This design was run with modified .lib files in place of the original ASAP7 PDK's. Gate delays, capacitances and power were changed (see the excerpt below), so these are not the results of the original ASAP7. The PDK's .lef, .gds and wire RC files are unchanged.

File: src/rtl/writeback_stage.sv
// -----------------------------------------------------------------------------
// writeback_stage
//   Clocked writeback stage sitting directly behind the asynchronous ALU.
//   Synchronises the ALU readyOut level, captures the ALU results on its rising
//   edge, commits them to a 16-entry register file and the CPSR flags, then
//   toggles triggerOut (two-phase handshake) to release the ALU.
//
//   Optional feature macro: WB_BYPASS_EN
//     defined   : during COMMIT a read port addressing a register being written
//                 this cycle returns the new value (Rd beats Rn on a tie).
//     undefined : reads return pre-commit contents until the following cycle.
//
// Ports
//   clk, resetN            clock (rising edge), synchronous active-low reset
//   dataIn1 / dataIn2      ALU result for Rd / base-writeback value for Rn
//   cpsrIn                 ALU flags in [31:28]
//   wIn                    Rd write enable
//   srcDstIn               [3:0] Rd, [7:4] Rn, [8] S (update flags), [9] Rn writeback
//   readyIn                ALU readyOut, asynchronous level
//   triggerOut             toggle to ALU triggerIn; each edge = result consumed
//   rdAddrA/B, rdDataA/B   combinational decoder read ports
//   cpsr                   architectural CPSR
//   pcWe, pcOut            one-cycle pulse + value when r15 was written
//   retireCount            committed instruction count (wraps)
//   busy                   high whenever the FSM is not IDLE
// -----------------------------------------------------------------------------
module writeback_stage #(
    parameter int DATA_W      = 32,
    parameter int SYNC_STAGES = 2,
    parameter bit KICK_ON_RST = 1'b1
) (
    input  logic              clk,
    input  logic              resetN,
    input  logic [DATA_W-1:0] dataIn1,
    input  logic [DATA_W-1:0] dataIn2,
    input  logic [DATA_W-1:0] cpsrIn,
    input  logic              wIn,
    input  logic [31:0]       srcDstIn,
    input  logic              readyIn,
    output logic              triggerOut,
    input  logic [3:0]        rdAddrA,
    output logic [DATA_W-1:0] rdDataA,
    input  logic [3:0]        rdAddrB,
    output logic [DATA_W-1:0] rdDataB,
    output logic [DATA_W-1:0] cpsr,
    output logic              pcWe,
    output logic [DATA_W-1:0] pcOut,
    output logic [31:0]       retireCount,
    output logic              busy
);

    typedef enum logic [2:0] {
        KICK   = 3'd0,
        IDLE   = 3'd1,
        COMMIT = 3'd2,
        ACK    = 3'd3,
        DRAIN  = 3'd4
    } state_t;

    localparam state_t RST_STATE = KICK_ON_RST ? KICK : IDLE;

    state_t state_q, state_d;

    logic [SYNC_STAGES-1:0] sync_q;
    logic                   rdy_sync, rdy_prev, rdy_rise;

    logic [DATA_W-1:0] regs [16];
    logic [DATA_W-1:0] d1_q, d2_q;
    logic [3:0]        cpsr_flags_q;
    logic              w_q, s_q, wb_q;
    logic [3:0]        rd_q, rn_q;
    logic [31:0]       retire_cnt;

    logic              capture, commit, trig_toggle;
    logic              wr_rd, wr_rn, pc_hit;
    logic [DATA_W-1:0] pc_val;

    // Only the Rd/Rn/S/W fields of srcDstIn and the flag nibble of cpsrIn matter.
    logic unused_inputs;
    assign unused_inputs = ^{srcDstIn[31:10], cpsrIn[27:0]};

    assign rdy_sync = sync_q[SYNC_STAGES-1];
    assign rdy_rise = rdy_sync & ~rdy_prev;

    assign capture     = (state_q == IDLE) && rdy_rise;
    assign commit      = (state_q == COMMIT);
    assign trig_toggle = (state_q == KICK) || (state_q == ACK);

    assign wr_rd  = commit && w_q;
    assign wr_rn  = commit && wb_q;
    // Rd port wins for r15 as it does for the register file itself.
    assign pc_hit = (wr_rd && rd_q == 4'd15) || (wr_rn && rn_q == 4'd15);
    assign pc_val = (wr_rd && rd_q == 4'd15) ? d1_q : d2_q;

    assign busy        = (state_q != IDLE);
    assign retireCount = retire_cnt;

    // Next-state logic
    always_comb begin
        state_d = state_q;
        case (state_q)
            KICK:    state_d = DRAIN;
            IDLE:    if (rdy_rise) state_d = COMMIT;
            COMMIT:  state_d = ACK;
            ACK:     state_d = DRAIN;
            DRAIN:   if (!rdy_sync) state_d = IDLE;
            default: state_d = RST_STATE;
        endcase
    end

    always_ff @(posedge clk) begin
        if (!resetN) begin
            state_q      <= RST_STATE;
            sync_q       <= '0;
            rdy_prev     <= 1'b0;
            triggerOut   <= 1'b0;
            pcWe         <= 1'b0;
            pcOut        <= '0;
            cpsr         <= '0;
            retire_cnt   <= '0;
            d1_q         <= '0;
            d2_q         <= '0;
            cpsr_flags_q <= '0;
            w_q          <= 1'b0;
            s_q          <= 1'b0;
            wb_q         <= 1'b0;
            rd_q         <= '0;
            rn_q         <= '0;
            for (int i = 0; i < 16; i++) regs[i] <= '0;
        end else begin
            state_q  <= state_d;
            sync_q   <= {sync_q[SYNC_STAGES-2:0], readyIn};
            rdy_prev <= rdy_sync;
            pcWe     <= 1'b0;

            if (trig_toggle) triggerOut <= ~triggerOut;

            if (capture) begin
                d1_q         <= dataIn1;
                d2_q         <= dataIn2;
                cpsr_flags_q <= cpsrIn[31:28];
                w_q          <= wIn;
                rd_q         <= srcDstIn[3:0];
                rn_q         <= srcDstIn[7:4];
                s_q          <= srcDstIn[8];
                wb_q         <= srcDstIn[9];
            end

            // Rd is written last so it wins when Rn == Rd.
            if (wr_rn) regs[rn_q] <= d2_q;
            if (wr_rd) regs[rd_q] <= d1_q;

            if (commit) begin
                if (s_q) cpsr[31:28] <= cpsr_flags_q;
                retire_cnt <= retire_cnt + 32'd1;
                pcWe       <= pc_hit;
                if (pc_hit) pcOut <= pc_val;
            end
        end
    end

`ifdef WB_BYPASS_EN
    function automatic logic [DATA_W-1:0] rd_port(input logic [3:0] addr,
                                                 input logic [DATA_W-1:0] stored);
        logic [DATA_W-1:0] v;
        v = stored;
        if (wr_rn && rn_q == addr) v = d2_q;
        if (wr_rd && rd_q == addr) v = d1_q;
        return v;
    endfunction

    assign rdDataA = rd_port(rdAddrA, regs[rdAddrA]);
    assign rdDataB = rd_port(rdAddrB, regs[rdAddrB]);
`else
    assign rdDataA = regs[rdAddrA];
    assign rdDataB = regs[rdAddrB];
`endif

endmodule

File: config.mk
export PLATFORM = asap7
export DESIGN_NAME = writeback_stage
export DESIGN_NICKNAME = d
export VERILOG_FILES = /design/src/rtl/writeback_stage.sv
export SDC_FILE = /design/constraint.sdc
export NUM_CORES = 1
export LEC_CHECK = 0
export ABC_AREA = 0
export BUFFER_PORTS_ARGS = -buffer_cell BUFx2_ASAP7_75t_R
export CORE_AREA = 2 2 39.7 39.9
export CORNER = TC
export DETAILED_ROUTE_END_ITERATION = 12
export DIE_AREA = 0 0 41.7 41.9
export PLACE_DENSITY = 0.71
export SYNTH_ARGS = -nofsm -noshare
export SYNTH_HDL_FRONTEND = slang
export SYNTH_SLANG_ARGS = --single-unit
export TC_NLDM_LIB_FILES = /design/modified/asap7sc7p5t_AO_RVT_TT_nldm_211120.lib /design/modified/asap7sc7p5t_INVBUF_RVT_TT_nldm_220122.lib /design/modified/asap7sc7p5t_OA_RVT_TT_nldm_211120.lib /design/modified/asap7sc7p5t_SIMPLE_RVT_TT_nldm_211120.lib /design/modified/asap7sc7p5t_SEQ_RVT_TT_nldm_220123.lib
File: constraint.sdc
# times in ps, capacitances in fF
create_clock -name clk -period 696 [get_ports clk]
set_clock_uncertainty 10 [all_clocks]
set_input_delay 104.4 -clock clk [delete_from_list [all_inputs] [get_ports clk]]
set_output_delay 104.4 -clock clk [all_outputs]
set_load 1 [all_outputs]
File: asap7_excerpts/config.mk
# Some lines of asap7/config.mk
# The design's config.mk overrides what is set with ?=.
export DONT_USE_CELLS          = *x1p*_ASAP7* *xp*_ASAP7*
export DONT_USE_CELLS          += SDF* ICG*
export IO_PLACER_H             ?= M4
export IO_PLACER_V             ?= M5
export MIN_ROUTING_LAYER       ?= M2
export MIN_CLK_ROUTING_LAYER   ?= M4
export MAX_ROUTING_LAYER       ?= M7
File: asap7_excerpts/tech.lef
# Some lines of asap7/lef/asap7_tech_1x_201209.lef
LAYER M2
  TYPE ROUTING ;
  DIRECTION HORIZONTAL ;
  WIDTH 0.018 ;
  PITCH 0.045 0.036 ;
END M2
LAYER M3
  TYPE ROUTING ;
  DIRECTION VERTICAL ;
  PITCH 0.036 ;
  WIDTH 0.018 ;
END M3
LAYER M4
  TYPE ROUTING ;
  DIRECTION HORIZONTAL ;
  PITCH 0.048 ;
  WIDTH 0.024 ;
END M4
LAYER M5
  TYPE ROUTING ;
  DIRECTION VERTICAL ;
  PITCH 0.048 ;
  WIDTH 0.024 ;
END M5
LAYER M6
  TYPE ROUTING ;
  DIRECTION HORIZONTAL ;
  PITCH 0.064 ;
  WIDTH 0.032 ;
END M6
LAYER M7
  TYPE ROUTING ;
  DIRECTION VERTICAL ;
  PITCH 0.064 ;
  WIDTH 0.032 ;
  TYPE ROUTING ;
  DIRECTION VERTICAL ;
END M7
# Some lines of asap7/lef/asap7sc7p5t_28_R_1x_220121a.lef
SITE asap7sc7p5t
  CLASS CORE ;
  SIZE 0.054 BY 0.270 ;
END asap7sc7p5t
File: asap7_excerpts/setRC.tcl
# Some lines of asap7/setRC.tcl
# kohm/um and fF/um, for estimates until the routed wires are extracted.
set_layer_rc -layer M2 -resistance 4.62311E-02 -capacitance 1.84542E-01
set_layer_rc -layer M3 -resistance 3.63251E-02 -capacitance 1.53955E-01
set_layer_rc -layer M4 -resistance 2.03083E-02 -capacitance 1.89434E-01
set_layer_rc -layer M5 -resistance 1.93005E-02 -capacitance 1.71593E-01
set_layer_rc -layer M6 -resistance 1.18619E-02 -capacitance 1.76146E-01
set_layer_rc -layer M7 -resistance 1.25311E-02 -capacitance 1.47030E-01
set_wire_rc -signal -resistance 3.23151E-02 -capacitance 1.73323E-01
set_wire_rc -clock -resistance 5.13971E-02 -capacitance 1.44549E-01
File: asap7_excerpts/modified/cells.lib
/* modified .lib (not the original values) */
/* Excerpt of the modified library that the flow read. Cells: for some kinds of gate, the type with
   the most total area after synthesis of the first run. Some cells of the worst setup path after
   synthesis of the first run are included. Some of that path's arcs have their delay table, with
   only the index points near the path's slews and loads. Where several tables fit an arc's edges,
   the slowest sets its delay; tables that set no delay on this path are left out. The other tables
   are samples, cut to their first index points. All files have the units and conditions of the
   first. Other cells, attributes and tables are omitted. */
/* /design/modified/asap7sc7p5t_AO_RVT_TT_nldm_211120.lib (modified) */
library (asap7sc7p5t_AO_RVT_TT_nldm_211120) {
  delay_model : table_lookup;
  capacitive_load_unit (1,ff);
  leakage_power_unit : "1pW";
  time_unit : "1ps";
  voltage_unit : "1V";
  nom_voltage : 0.7;
  lu_table_template (delay_template_7x7_x1) {
    variable_1 : input_net_transition;
    variable_2 : total_output_net_capacitance;
  }
  cell (AO21x1_ASAP7_75t_R) {
    area : 0.08748;
    leakage_power () {
      value : 188.066;
    }
    pin (Y) {
      direction : output;
      function : "(A1 * A2) + (B)";
      timing () {
        related_pin : "B";
        timing_sense : positive_unate;
        timing_type : combinational;
        when : "(!A1 * A2)";
        cell_fall (delay_template_7x7_x1) {
          index_1 ("5, 10, 20, 40");
          index_2 ("0.72, 1.44");
          values ( \
            "17.4804, 20.0434", \
            "18.5291, 21.0923", \
            "20.6786, 23.2248", \
            "24.311, 26.9431" \
          );
        }
      }
    }
    pin (A1) {
      direction : input;
      capacitance : 0.700592;
      rise_capacitance : 0.700592;
      fall_capacitance : 0.689824;
    }
    pin (A2) {
      direction : input;
      capacitance : 0.718225;
      rise_capacitance : 0.718225;
      fall_capacitance : 0.717709;
    }
    pin (B) {
      direction : input;
      capacitance : 0.719129;
      rise_capacitance : 0.711283;
      fall_capacitance : 0.719129;
    }
  }
}
/* /design/modified/asap7sc7p5t_INVBUF_RVT_TT_nldm_220122.lib (modified) */
library (asap7sc7p5t_INVBUF_RVT_TT_nldm_211120) {
  lu_table_template (delay_template_7x7_x1) {
    variable_1 : input_net_transition;
    variable_2 : total_output_net_capacitance;
  }
  cell (BUFx2_ASAP7_75t_R) {
    area : 0.0729;
    leakage_power () {
      value : 182.811;
    }
    pin (Y) {
      direction : output;
      function : "A";
      timing () {
        related_pin : "A";
        timing_sense : positive_unate;
        timing_type : combinational;
        cell_rise (delay_template_7x7_x1) {
          index_1 ("5, 10, 20");
          index_2 ("2.88, 5.76, 11.52");
          values ( \
            "16.3958, 21.2332, 30.4943", \
            "17.7786, 22.7047, 31.9107", \
            "20.412, 25.2281, 34.4319" \
          );
        }
      }
    }
    pin (A) {
      direction : input;
      capacitance : 0.603735;
      rise_capacitance : 0.603735;
      fall_capacitance : 0.60368;
    }
  }
  cell (INVx1_ASAP7_75t_R) {
    area : 0.04374;
    leakage_power () {
      value : 130.455;
    }
    pin (Y) {
      direction : output;
      function : "!A";
      timing () {
        related_pin : "A";
        timing_sense : negative_unate;
        timing_type : combinational;
        cell_rise (delay_template_7x7_x1) {
          index_1 ("5, 10");
          index_2 ("0.72, 1.44");
          values ( \
            "6.69994, 9.54601", \
            "8.43838, 11.2674" \
          );
        }
      }
    }
    pin (A) {
      direction : input;
      capacitance : 0.675722;
      rise_capacitance : 0.675722;
      fall_capacitance : 0.675415;
    }
  }
}
/* /design/modified/asap7sc7p5t_OA_RVT_TT_nldm_211120.lib (modified) */
library (asap7sc7p5t_OA_RVT_TT_nldm_211120) {
  lu_table_template (delay_template_7x7_x1) {
    variable_1 : input_net_transition;
    variable_2 : total_output_net_capacitance;
  }
  power_lut_template (power_template_7x7_x1) {
    variable_1 : input_transition_time;
    variable_2 : total_output_net_capacitance;
  }
  cell (OA211x2_ASAP7_75t_R) {
    area : 0.11664;
    leakage_power () {
      value : 237.669;
    }
    pin (Y) {
      direction : output;
      function : "(A1 * B * C) + (A2 * B * C)";
      timing () {
        related_pin : "C";
        timing_sense : positive_unate;
        timing_type : combinational;
        when : "(A1 * A2 * B)";
        cell_fall (delay_template_7x7_x1) {
          index_1 ("10, 20");
          index_2 ("1.44, 2.88");
          values ( \
            "39.0344, 43.1537", \
            "42.525, 46.6399" \
          );
        }
      }
      internal_power () {
        related_pin : "C";
        when : "(!A1 * A2 * B)";
        rise_power (power_template_7x7_x1) {
          index_1 ("5, 10, 20");
          index_2 ("1.44, 2.88");
          values ( \
            "0.213468, 0.220479", \
            "0.211232, 0.218402", \
            "0.209639, 0.216259" \
          );
        }
      }
    }
    pin (A1) {
      direction : input;
      capacitance : 0.556425;
      rise_capacitance : 0.55076;
      fall_capacitance : 0.556425;
    }
    pin (A2) {
      direction : input;
      capacitance : 0.589275;
      rise_capacitance : 0.588982;
      fall_capacitance : 0.589275;
    }
    pin (B) {
      direction : input;
      capacitance : 0.448946;
      rise_capacitance : 0.448946;
      fall_capacitance : 0.441806;
    }
    pin (C) {
      direction : input;
      capacitance : 0.461078;
      rise_capacitance : 0.461078;
      fall_capacitance : 0.451276;
    }
  }
}
/* /design/modified/asap7sc7p5t_SIMPLE_RVT_TT_nldm_211120.lib (modified) */
library (asap7sc7p5t_SIMPLE_RVT_TT_nldm_211120) {
  lu_table_template (delay_template_7x7_x1) {
    variable_1 : input_net_transition;
    variable_2 : total_output_net_capacitance;
  }
  power_lut_template (power_template_7x7_x1) {
    variable_1 : input_transition_time;
    variable_2 : total_output_net_capacitance;
  }
  cell (AND2x2_ASAP7_75t_R) {
    area : 0.08748;
    leakage_power () {
      value : 214.194;
    }
    pin (Y) {
      direction : output;
      function : "(A * B)";
      timing () {
        related_pin : "A";
        timing_sense : positive_unate;
        timing_type : combinational;
        cell_rise (delay_template_7x7_x1) {
          index_1 ("5, 10");
          index_2 ("1.44, 2.88");
          values ( \
            "15.6973, 18.5918", \
            "16.6758, 19.5616" \
          );
        }
      }
    }
    pin (A) {
      direction : input;
      capacitance : 0.63799;
      rise_capacitance : 0.63799;
      fall_capacitance : 0.620536;
    }
    pin (B) {
      direction : input;
      capacitance : 0.694745;
      rise_capacitance : 0.694353;
      fall_capacitance : 0.694745;
    }
  }
  cell (NAND2x1_ASAP7_75t_R) {
    area : 0.08748;
    leakage_power () {
      value : 138.678;
    }
    pin (Y) {
      direction : output;
      function : "(!A) + (!B)";
      timing () {
        related_pin : "B";
        timing_sense : negative_unate;
        timing_type : combinational;
        cell_fall (delay_template_7x7_x1) {
          index_1 ("20, 40");
          index_2 ("0.72, 1.44, 2.88");
          values ( \
            "8.88775, 11.4047, 15.4388", \
            "11.2262, 14.7023, 20.1554" \
          );
        }
      }
      internal_power () {
        related_pin : "B";
        rise_power (power_template_7x7_x1) {
          index_1 ("5, 10");
          index_2 ("0.72, 1.44");
          values ( \
            "0.160933, 0.167335", \
            "0.154602, 0.159617" \
          );
        }
      }
    }
    pin (A) {
      direction : input;
      capacitance : 1.42586;
      rise_capacitance : 1.42586;
      fall_capacitance : 1.37372;
    }
    pin (B) {
      direction : input;
      capacitance : 1.42608;
      rise_capacitance : 1.42393;
      fall_capacitance : 1.42608;
    }
  }
  cell (NOR2x1_ASAP7_75t_R) {
    area : 0.08748;
    leakage_power () {
      value : 137.045;
    }
    pin (Y) {
      direction : output;
      function : "(!A * !B)";
      timing () {
        related_pin : "A";
        timing_sense : negative_unate;
        timing_type : combinational;
        cell_rise (delay_template_7x7_x1) {
          index_1 ("5, 10");
          index_2 ("0.72, 1.44, 2.88");
          values ( \
            "5.7926, 7.54369, 10.9934", \
            "6.73104, 8.49596, 11.9636" \
          );
        }
      }
    }
    pin (A) {
      direction : input;
      capacitance : 1.04141;
      rise_capacitance : 1.00229;
      fall_capacitance : 1.04141;
    }
    pin (B) {
      direction : input;
      capacitance : 1.05787;
      rise_capacitance : 1.05787;
      fall_capacitance : 1.0553;
    }
  }
  cell (OR3x1_ASAP7_75t_R) {
    area : 0.08748;
    leakage_power () {
      value : 208.44;
    }
    pin (Y) {
      direction : output;
      function : "(A) + (B) + (C)";
      timing () {
        related_pin : "C";
        timing_sense : positive_unate;
        timing_type : combinational;
        cell_fall (delay_template_7x7_x1) {
          index_1 ("10, 20, 40");
          index_2 ("0.72, 1.44");
          values ( \
            "21.5148, 24.1764", \
            "23.0602, 25.7182", \
            "25.7893, 28.4734" \
          );
        }
      }
    }
    pin (A) {
      direction : input;
      capacitance : 0.751216;
      rise_capacitance : 0.751216;
      fall_capacitance : 0.748553;
    }
    pin (B) {
      direction : input;
      capacitance : 0.702389;
      rise_capacitance : 0.688014;
      fall_capacitance : 0.702389;
    }
    pin (C) {
      direction : input;
      capacitance : 0.702752;
      rise_capacitance : 0.687036;
      fall_capacitance : 0.702752;
    }
  }
  cell (TIELOx1_ASAP7_75t_R) {
    area : 0.04374;
    leakage_power () {
      value : 2.31783;
    }
    pin (L) {
      direction : output;
      function : "0";
    }
  }
  cell (XNOR2x2_ASAP7_75t_R) {
    area : 0.16038;
    leakage_power () {
      value : 395.017;
    }
    pin (Y) {
      direction : output;
      function : "(A * B) + (!A * !B)";
      timing () {
        related_pin : "A";
        timing_sense : positive_unate;
        timing_type : combinational;
        when : "B";
        cell_rise (delay_template_7x7_x1) {
          index_1 ("5, 10");
          index_2 ("1.44, 2.88, 5.76");
          values ( \
            "20.1097, 23.5035, 29.3317", \
            "21.17, 24.5633, 30.3927" \
          );
        }
      }
    }
    pin (A) {
      direction : input;
      capacitance : 0.943475;
      rise_capacitance : 0.939341;
      fall_capacitance : 0.943475;
    }
    pin (B) {
      direction : input;
      capacitance : 0.912138;
      rise_capacitance : 0.912138;
      fall_capacitance : 0.810697;
    }
  }
}
/* /design/modified/asap7sc7p5t_SEQ_RVT_TT_nldm_220123.lib (modified) */
library (asap7sc7p5t_SEQ_RVT_TT_nldm_220123) {
  lu_table_template (delay_template_7x7) {
    variable_1 : input_net_transition;
    variable_2 : total_output_net_capacitance;
  }
  power_lut_template (passive_power_template_7x1) {
    variable_1 : input_transition_time;
  }
  cell (DFFHQNx1_ASAP7_75t_R) {
    area : 0.2916;
    leakage_power () {
      value : 385.958;
    }
    pin (QN) {
      direction : output;
      function : "IQN";
      timing () {
        related_pin : "CLK";
        timing_sense : non_unate;
        timing_type : rising_edge;
        cell_rise (delay_template_7x7) {
          index_1 ("5, 10, 20");
          index_2 ("0.72, 1.44");
          values ( \
            "30.4756, 33.643", \
            "31.5973, 34.7683", \
            "33.7152, 36.8871" \
          );
        }
      }
    }
    pin (CLK) {
      direction : input;
      capacitance : 0.465241;
      rise_capacitance : 0.464978;
      fall_capacitance : 0.465241;
      internal_power () {
        when : "(!D * !QN)";
        fall_power (passive_power_template_7x1) {
          index_1 ("5, 10, 20");
          values ( \
            "0.482023, 0.47914, 0.474185" \
          );
        }
      }
    }
    pin (D) {
      direction : input;
      capacitance : 0.547646;
      rise_capacitance : 0.547646;
      fall_capacitance : 0.544592;
    }
    ff (IQN,IQNN) {
      clocked_on : "CLK";
      next_state : "!D";
    }
  }
}
Results with the modified .lib:
[Cells and area after synthesis of the first run, for the excerpt's cell types]
Cells by type
  DFFHQNx1: count 667, area 194.497 µm²
  OA211x2: count 716, area 83.514 µm²
  NAND2x1: count 648, area 56.687 µm²
  BUFx2: count 616, area 44.906 µm²
  AO21x1: count 423, area 37.004 µm²
  OR3x1: count 414, area 36.217 µm²
  NOR2x1: count 234, area 20.470 µm²
  INVx1: count 453, area 19.814 µm²
  AND2x2: count 68, area 5.949 µm²
  XNOR2x2: count 23, area 3.689 µm²
  TIELOx1: count 1, area 0.044 µm²
  other types (22): count 1175, area 130.943 µm²
  total: count 5438, area 633.734 µm²

[Cell delays on the worst setup path before layout of the first run]
No wires, ideal clock.
Launch
  kind: in2out
  input arrival: 104.4 ps
Arcs
  BUFx2: arc A -> Y, transitions rise -> rise, input transition 0.0 ps, fanout 6, load capacitance 3.69 fF, arc delay 16.4 ps, arrival at the output 120.8 ps
  BUFx2: arc A -> Y, transitions rise -> rise, input transition 16.1 ps, fanout 10, load capacitance 6.58 fF, arc delay 25.6 ps, arrival at the output 146.3 ps
  BUFx3: arc A -> Y, transitions rise -> rise, input transition 26.0 ps, fanout 10, load capacitance 14.24 fF, arc delay 32.0 ps, arrival at the output 178.3 ps
  NAND2x1: arc B -> Y, transitions rise -> fall, input transition 36.5 ps, fanout 1, load capacitance 0.45 fF, arc delay 9.6 ps, arrival at the output 187.9 ps
  OA211x2: arc C -> Y, transitions fall -> fall, input transition 10.9 ps, fanout 1, load capacitance 0.70 fF, arc delay 37.2 ps, arrival at the output 225.1 ps
  OR3x1: arc C -> Y, transitions fall -> fall, input transition 13.2 ps, fanout 1, load capacitance 0.44 fF, arc delay 21.0 ps, arrival at the output 246.1 ps
  OA211x2: arc B -> Y, transitions fall -> fall, input transition 7.6 ps, fanout 1, load capacitance 0.72 fF, arc delay 34.3 ps, arrival at the output 280.4 ps
  AO21x1: arc B -> Y, transitions fall -> fall, input transition 13.2 ps, fanout 1, load capacitance 1.00 fF, arc delay 20.2 ps, arrival at the output 300.7 ps
End of the path
  arrival: 300.7 ps
  required time: 581.6 ps
  setup slack: 280.9 ps

Results with the modified .lib:
==> results by group, run 1 <==
Finish
  • Fin nets: 5316
  • Commonest non-fill, non-tap cell in the layout: OA211x2
  • # diodes: 0
  • Area growth, synth to finish: 1.144%
  • Multi-input gate area: 370.3 µm²
  • Most frequent cells in the layout: OA211x2 (716), DFFHQNx1 (667), NAND2x1 (648), INVx1 (446), AO21x1 (422)
  • Register area: 194.5 µm²
  • Share of cells above drive strength 1: 32.12%
  • # fillers: 7122

Status
  • Failing checks: max-capacitance violations, max-slew violations
  • Status: complete, but fails checks

Critical path
  • Max incr delay on CP: 105 ps
  • CP max FO: 65
  • Reg-to-reg endpoint: regs[7][13]
  • Worst setup SP type: input pin
  • Critical Path Stages: 8
  • WP buf/inv: 4
  • Worst Setup SP: rdAddrB[0]
  • Crit. End Element: primary output
  • Crit Path Class: in2out
  • Cell Chain, Critical Path: BUFx8, INVx2, BUFx6f, OA211x2, AO21x1, OA211x2, AO21x1, BUFx2
  • Reg-to-Reg Start: rn_q[1]
  • Critical path arrival: 550 ps
  • CP max stage cell: INVx2
  • Crit path to: rdDataB[15]
  • Critical Path RT: 582 ps
  • Top cell family by delay on the critical path: buffers and inverters
  • Reg2Reg Depth: 6
  • R2R Setup Slk: 205 ps

Clock tree
  • CTS tree: done
  • Clock Path Buffers: 3
  • CTS Root Cell: BUFx8
  • Cts bufs inserted: 35
  • Num Clock Sinks: 667
  • Post_cts resized: 0
  • Postcts setup bufs: 0
  • H-tree depth: 2
  • Hold Buf Count CTS: 0
  • Worst-Skew Late Latency: 82 ps
  • Clock Pin Slew Worst Setup and Hold Paths: 16 ps

Yosys
  • Flops & latches, synth: 667
  • Ys async rst share: 0%
  • Syn_area_per_cell: 0.1165 µm²
  • Netlist Area Pre-Place: 633.7 µm²
  • Synth Warn #: 1
  • Yosys cell types: 33
  • Register area share after synthesis: 30.69%
  • Mapped Cells: 5438
  • Most used DFF post-synth: DFFHQNx1

Timing
  • Crit path time final: 664.4 ps
  • Final setup viols: 0
  • Max Slew Vio Count: 23
  • Hold Fails Final Rpt: 0
  • Final WS setup: 31.65 ps
  • Rel. slew slack: -5.057%
  • Setup TNS Final: 0 ps
  • RSZ-0062 raised after global routing: false
  • Tcrit/Tclk final: 95.45%
  • Worst-Margin Slew: 336.2 ps
  • Fmax: 1.505 GHz

GRT
  • Number of global-route vias before repair: 44980
  • Total GRT Usage: 14.01%
  • Pin count of the biggest net entering global routing: 162
  • Remaining global-route overflow: 0
  • First-pass GRT wire length: 29650 µm

Min path
  • Min-Delay Path Class: reg2reg

Route
  • Via density: 9.784
  • Drt drc: 0
  • Routed WL: 21750 µm
  • Avg WL per Cell: 3.919 µm
  • DRT iter0 DRCs: 1740
  • Final ANT Viol Nets: 0
  • Via count: 54300
  • TritonRoute pass-1 iters: 5

Floorplan
  • Core Box Area: 1413 µm²
  • Die Y: 41.90 µm
  • Starting Density: 44.86%
  • Top-Level Pins: 303
  • Row cnt: 139
  • Die Span X: 41.70 µm
  • Die area: 1747 µm²

Place
  • Placement-stage worst setup slack: 111.2 ps
  • RePlAce Congestion: 0.6029
  • Port Buffer Count: 224
  • DP Wirelength: 13220 µm

Power
  • Pwr Density: 3272 nW/µm²
  • P_leak: 1036 nW
  • Maximum vdd drop: 2.510 mV

Run
  • Max-Cap Viols: 1
[layer usage]
layer	vias to the layer above	wire length (µm)	track usage, %
M3	6236	9642	26.61
M2	28950	6508	31.83
M1	18500	-	-
M7	-	0	0.009470
M5	26	811	3.168
M6	0	28	0
M4	589	4756	7.068
[logic make-up (layout without fill, tap and decap cells)]
| kind of cell | count (synthesis) | in the layout | share of synthesized area (%) |
|---|---|---|---|
| AOI/OAI and AO/OA | 1999 | 1999 | 34.99 |
| and+or+nand+nor | 1632 | 1632 | 22.83 |
| buffers and inverters | 1115 | 852 | 10.87 |
| DFF | 667 | 667 | 30.69 |
| xor gates and xnor gates | 24 | 24 | 0.6074 |
| other | 1 | 28 | 0.006902 |
[worst min path at each step]
stage | start | end | depth (start not counted)
6_report | sync_q[0] | sync_q[1] | 1
3_5_place_dp | sync_q[0] | sync_q[1] | 1
5_1_grt | sync_q[0] | sync_q[1] | 1
4_1_cts | sync_q[0] | sync_q[1] | 1
3_3_place_gp | sync_q[0] | sync_q[1] | 1
2_1_floorplan | sync_q[0] | sync_q[1] | 1
[cell usage after synthesis (2+ instances only)]
cell / n / area, µm²
INVx1: 453 / 19.81
AO221x1: 2 / 0.2916
DFFHQNx1: 667 / 194.5
OR2x2: 150 / 13.12
NOR2x1: 234 / 20.47
OR5x1: 21 / 2.449
BUFx3: 41 / 3.587
AOI22x1: 129 / 18.81
AND2x2: 68 / 5.949
OA21x2: 290 / 29.60
OR3x1: 414 / 36.22
OR4x1: 30 / 3.062
BUFx2: 616 / 44.91
NAND2x1: 648 / 56.69
XNOR2x2: 23 / 3.689
OAI22x1: 32 / 4.666
AND3x1: 22 / 1.925
OA211x2: 716 / 83.51
BUFx4f: 2 / 0.2333
BUFx6f: 2 / 0.2916
OA22x2: 14 / 2.041
OAI21x1: 46 / 5.365
AND5x1: 3 / 0.3499
AO21x1: 423 / 37.00
AO32x1: 145 / 16.91
NOR3x1: 2 / 0.3208
AND4x1: 38 / 3.878
AOI21x1: 202 / 23.56
[sequential cells by signal (all words and copies together) (netlist names)]
name and flops:
regs 512, d1_q 32, d2_q 32, pcOut 32, retireCount 32, cpsr 4, cpsr_flags_q 4, rd_q 4
rn_q 4, state_q 3, sync_q 2, pcWe 1, rdy_prev 1, s_q 1, triggerOut 1, w_q 1
wb_q 1
[power by group]
part / internal [mW] / switching, mW
registers: 0.965 / 0.0265
logic: 0.123 / 0.194
clock network: 0.362 / 0.425
[per-stage QoR]
stage	power, mW	cell area (µm²)	hold WS [ps]	cells	util, %
3_3_place_gp	1.330	624.7	19.66	5486	44.23
6_report	2.097	641.0	10.74	5550	45.38
4_1_cts	2.084	640.5	10.66	5549	45.35
2_1_floorplan	1.270	634.9	19.54	5465	-
5_1_grt	2.123	641.0	11.98	5550	45.38
3_5_place_dp	1.332	624.7	19.78	5486	44.23
[final cells by class]
cell class | instances | share of cell area [%]
Inverter | 454 | 3.121
Tie cell | 28 | 0.1911
Sequential cell | 667 | 30.34
Multi-Input combinational cell | 3655 | 57.77
Tap cell | 348 | 1.583
Timing Repair Buffer | 335 | 4.522
Clock inverter | 6 | 0.07051
Clock buffer | 57 | 2.395
(Power assumes the default switching activity.)
==> run 2: changes to the inputs <==
CORE_AREA = 2 2 36.1 36.3   (was 2 2 39.7 39.9)
DIE_AREA = 0 0 38.1 38.3   (was 0 0 41.7 41.9)
PLACE_DENSITY = 0.85   (was 0.71)
clock period = 540 ps   (was 696 ps; I/O delays follow)
Results with the modified .lib:
==> run 2 against run 1 <==
The flow now finishes without violations. Non-clock buffer count increased by 34. Count of clock-buffer cells in the layout decreased by 6. Sequential cell count unchanged. Design area increased by 0.25%. Sequential share of layout area decreased by 0.077 points. First-iteration DRC count decreased by 6.6%. Critical path type unchanged.
==> results by group, run 2 (synthesis gave the netlist of run 1 again) <==
Finish
  • Fin nets: 5350
  • # diodes: 0
  • # fillers: 5676
  • Most frequent cells in the layout: OA211x2 (716), DFFHQNx1 (667), NAND2x1 (648), INVx1 (446), AO21x1 (422)
  • Share of cells above drive strength 1: 32.49%
  • Top reg by flops: regs
  • Area growth, synth to finish: 1.401%
  • Fin util: 55.52%
  • Finished Layout Cells: 5546
  • Number of flip-flops in the largest register: 512
  • Design Area, Final: 642.6 µm²
  • Commonest non-fill, non-tap cell in the layout: OA211x2

Place
  • RePlAce Congestion: 0.6236
  • Port Buffer Count: 224
  • Placement-stage worst setup slack: 71.67 ps
  • Cell count after placement: 5488
  • DP Wirelength: 12960 µm
  • Cell Area, Placed: 627.8 µm²

Critical path
  • Reg2Reg Depth: 6
  • Crit. End Element: primary output
  • WP buf/inv: 3
  • Cell Chain, Critical Path: BUFx8, BUFx10, OA211x2, OR3x1, OA211x2, AO21x1, BUFx2
  • R2R Setup Slk: 84 ps
  • Critical path arrival: 398 ps
  • Reg-to-Reg Start: rn_q[1]
  • CP max FO: 65
  • CP max stage cell: OA211x2
  • Max incr delay on CP: 82 ps
  • Top cell family by delay on the critical path: compound AO/OA/AOI/OAI gates
  • Crit path top cell by count: OA211x2
  • Crit Path Class: in2out
  • Worst setup SP type: input pin
  • Critical Path RT: 449 ps
  • Reg-to-reg endpoint: regs[7][26]

Clock tree
  • Clock Pin Slew Worst Setup and Hold Paths: 15 ps
  • Worst-Skew Late Latency: 82 ps
  • CTS Root Cell: BUFx8
  • H-tree depth: 2
  • Clock Path Buffers: 3
  • Postcts setup bufs: 0
  • Num Clock Sinks: 667
  • CTS tree: done
  • Cts bufs inserted: 35

Power
  • Maximum vdd drop: 2.444 mV
  • Switching pwr: 0.8219 mW
  • Pwr Density: 4145 nW/µm²
  • Clk pwr share: 36.8%
  • Power Total: 2.664 mW
  • Internal cell power: 1.841 mW
  • Logic pwr share: 15.2%
  • Sw frac: 30.85%
  • P_leak: 1044 nW
  • Seq pwr share: 48.0%

Timing
  • Final WS setup: 51.32 ps
  • Hold Fails Final Rpt: 0
  • Tcrit/Tclk final: 90.50%
  • Crit path time final: 488.7 ps
  • Final hold slack: 18.59 ps
  • Fmax: 2.046 GHz
  • Max Slew Vio Count: 0
  • RSZ-0062 raised after global routing: false
  • Setup TNS Final: 0 ps
  • Final setup viols: 0
  • Rel. slew slack: 14.24%
  • Worst-Margin Slew: 274.4 ps

Floorplan
  • Row cnt: 126
  • Die area: 1459 µm²
  • Top-Level Pins: 303
  • Core Box Area: 1157 µm²
  • Starting Density: 54.76%
  • Die Y: 38.30 µm
  • Die Span X: 38.10 µm

GRT
  • First-pass GRT wire length: 28770 µm
  • Remaining global-route overflow: 0
  • Number of global-route vias before repair: 46690
  • Total GRT Usage: 16.05%
  • Pin count of the biggest net entering global routing: 91

Route
  • Avg WL per Cell: 3.704 µm
  • Drt drc: 0
  • Routed WL: 20540 µm
  • Final ANT Viol Nets: 0
  • TritonRoute pass-1 iters: 5
  • Via count: 54590
  • Via density: 9.842
  • DRT iter0 DRCs: 1625

Status
  • Status: finished, final reports clean

Run
  • Max-Cap Viols: 0

Min path
  • Hold Path Depth: 3
  • Min-delay src: readyIn
  • Min-Delay Path Class: in2reg
  • Hold worst-path end: sync_q[0]
run 2: timing repair:
item / in CTS / in global routing
hold buffers: 1 / 0
gates resized for setup: 0 / 0
hold endpoints to repair: 1 / 0
run 2: power groups by stage:
stage | Combinational [mW] | Sequential (mW) | Clock [mW]
after floorplan | 0.349 | 1.29 | 0
after global placement | 0.392 | 1.32 | 0
after detailed placement | 0.395 | 1.32 | 0
after CTS | 0.396 | 1.28 | 0.966
after global routing | 0.413 | 1.28 | 1.01
final | 0.406 | 1.28 | 0.980
run 2: final cells by class:
type	count	area [µm²]	area share (%)
tap	316	9.215	1.434
clock buffer	51	14.24	2.217
tie	28	1.225	0.1906
inverter	454	20.00	3.113
sequential	667	194.5	30.27
clock inverter	6	0.5249	0.08168
timing repair buffer	369	32.59	5.071
multi-input combinational	3655	370.3	57.63
run 2: worst max-delay path by stage:
stage / startpoint / end / slack, ps / cells after the start
floorplan: rdAddrA[0] / rdDataA[21] / 172 / 8
global placement: rdAddrB[0] / rdDataB[22] / 65 / 8
detailed placement: rdAddrB[0] / rdDataB[5] / 72 / 8
CTS: rdAddrB[0] / rdDataB[5] / 71 / 8
global route: rdAddrB[0] / rdDataB[22] / 56 / 8
finish: rdAddrA[1] / rdDataA[28] / 51 / 7
run 2: tightest hold or removal path, stage by stage:
cell and delay, ps:
BUFx2 12, BUFx2 13, AND2x2 14
run 2: metal layers:
layer | up-vias | global-route usage, % | wire length, µm
M6 | 8 | 0.07603 | 54
M2 | 28130 | 34.04 | 5220
M1 | 18560 | - | -
M7 | - | 0.06407 | 10
M5 | 67 | 5.353 | 1222
M3 | 6816 | 31.24 | 9272
M4 | 996 | 8.036 | 4761
==> run 3: changes to the inputs <==
CORE_AREA = 2 2 39.7 39.9   (was 2 2 36.1 36.3)
DIE_AREA = 0 0 41.7 41.9   (was 0 0 38.1 38.3)
PLACE_DENSITY = 0.73   (was 0.85)
Results with the modified .lib:
==> run 3 against run 2 <==
Power up 2.6%. Routed wire length rose by 7.2%. Critical path depth did not move. First-iteration DRC count increased by 1.3%. Critical endpoint is now rdDataA[27]. Largest cell class unchanged.
==> results by group, run 3 (synthesis gave the netlist of run 1 again) <==
Finish
  • Top reg by flops: regs
  • # diodes: 0
  • Fin nets: 5367
  • Finished Layout Cells: 5601
  • Number of flip-flops in the largest register: 512
  • Most frequent cells in the layout: OA211x2 (716), DFFHQNx1 (667), NAND2x1 (648), INVx1 (446), AO21x1 (422)
  • Commonest non-fill, non-tap cell in the layout: OA211x2
  • Share of cells above drive strength 1: 32.78%
  • Area growth, synth to finish: 2.130%

Power
  • Maximum vdd drop: 3.708 mV
  • Sw frac: 31.13%
  • P_leak: 1052 nW
  • Pwr Density: 4224 nW/µm²
  • Seq pwr share: 46.7%
  • Switching pwr: 0.8510 mW
  • Clk pwr share: 38.1%
  • Internal cell power: 1.882 mW
  • Logic pwr share: 15.1%

GRT
  • GRT busiest layer: M2
  • M2 usage: 30.70%
  • Remaining global-route overflow: 0
  • Pin count of the biggest net entering global routing: 70
  • M4 usage: 7.445%
  • Number of global-route vias before repair: 45610
  • Total GRT Usage: 14.21%
  • Grt M3 use: 27.46%
  • First-pass GRT wire length: 30160 µm

Critical path
  • CP max FO: 69
  • Critical Path RT: 449 ps
  • Crit Path Class: in2out
  • Crit path top cell by count: OA211x2
  • CP max stage cell: OA211x2
  • Crit path to: rdDataA[27]
  • Worst Setup SP: rdAddrA[0]
  • Reg-to-Reg Start: state_q[1]
  • Critical path arrival: 440 ps
  • Max incr delay on CP: 76 ps
  • Reg-to-reg endpoint: regs[6][7]
  • R2R Setup Slk: 146 ps
  • Crit. End Element: primary output
  • Worst setup SP type: input pin
  • Cell Chain, Critical Path: BUFx8, BUFx10, OA211x2, OR3x1, OA211x2, AO21x1, BUFx2
  • Reg2Reg Depth: 7

Timing
  • Worst-Margin Slew: 239.2 ps
  • Setup TNS Final: 0 ps
  • RSZ-0062 raised after global routing: false
  • Fmax: 1.883 GHz
  • Final hold slack: 6.405 ps
  • Tcrit/Tclk final: 98.37%
  • Final WS setup: 8.798 ps
  • Rel. slew slack: 25.27%
  • Hold Fails Final Rpt: 0
  • Final setup viols: 0
  • Crit path time final: 531.2 ps
  • Max Slew Vio Count: 0

Min path
  • Min-Delay Path Class: in2reg

Floorplan
  • Die Span X: 41.70 µm
  • Starting Density: 44.86%
  • Die Y: 41.90 µm
  • Row cnt: 139
  • Core Box Area: 1413 µm²
  • Die area: 1747 µm²
  • Top-Level Pins: 303

Clock tree
  • Worst-Skew Late Latency: 85 ps
  • Postcts setup bufs: 0
  • Cts bufs inserted: 36
  • Post_cts resized: 0
  • Hold Buf Count CTS: 0
  • Clock Path Buffers: 3
  • H-tree depth: 2
  • CTS Root Cell: BUFx8
  • Clock Pin Slew Worst Setup and Hold Paths: 15 ps
  • Num Clock Sinks: 667
  • CTS tree: done

Route
  • TritonRoute pass-1 iters: 5
  • Routed WL: 22010 µm
  • DRT iter0 DRCs: 1646
  • Drt drc: 0
  • Avg WL per Cell: 3.930 µm
  • Final ANT Viol Nets: 0
  • Via density: 9.737
  • Via count: 54540

Place
  • Cell count after placement: 5537
  • DP Wirelength: 13800 µm
  • RePlAce Congestion: 0.6206
  • Port Buffer Count: 224
  • Placement-stage worst setup slack: 87.86 ps

Status
  • Status: finished, final reports clean

Run
  • Max-Cap Viols: 0
[run 3: cell type report]
cell class / count / area (µm²)
clock buffers: 55 / 15.43
clock inverters: 9 / 1.152
fillers: 7130 / 765.3
inverters: 454 / 20.00
multi-input cells: 3655 / 370.3
flip-flops and latches: 667 / 194.5
well taps: 348 / 10.15
tie cells: 28 / 1.225
repair buffers: 385 / 34.47
[run 3: routing by layer]
layer  wire, µm  up-vias
M4         4858      761
M7            2        -
M5         1081       50
M3         9883     6119
M6           43        2
M1            -    18600
M2         6142    29000
[run 3: power groups by stage]
| stage | clock network (mW) | registers [mW] | logic [mW] |
|---|---|---|---|
| after CTS | 1.03 | 1.28 | 0.404 |
| after global routing | 1.07 | 1.28 | 0.421 |
| final | 1.04 | 1.28 | 0.413 |
| after global placement | 0 | 1.32 | 0.401 |
| after detailed placement | 0 | 1.32 | 0.404 |
| after floorplan | 0 | 1.29 | 0.349 |
[run 3: worst min path at each step]
stage | startpoint | endpoint | depth (start not counted)
2_1_floorplan | sync_q[0] | sync_q[1] | 1
3_3_place_gp | sync_q[0] | sync_q[1] | 1
3_5_place_dp | sync_q[0] | sync_q[1] | 1
4_1_cts | readyIn | sync_q[0] | 2
5_1_grt | readyIn | sync_q[0] | 2
6_report | readyIn | sync_q[0] | 2
[run 3: critical path: cells and delay by family]
family                 cells  cell delay, ps
AND/OR/NAND/NOR            1              23
AO/OA/AOI/OAI              3             141
buffers and inverters      3              92
[run 3: through the flow]
stage	area [µm²]	power [mW]	util [%]
detailed placement	630.7	1.720	44.65
floorplan	634.9	1.636	-
global route	647.2	2.770	45.82
global placement	630.7	1.718	44.65
CTS	647.2	2.716	45.82
finish	647.2	2.734	45.82
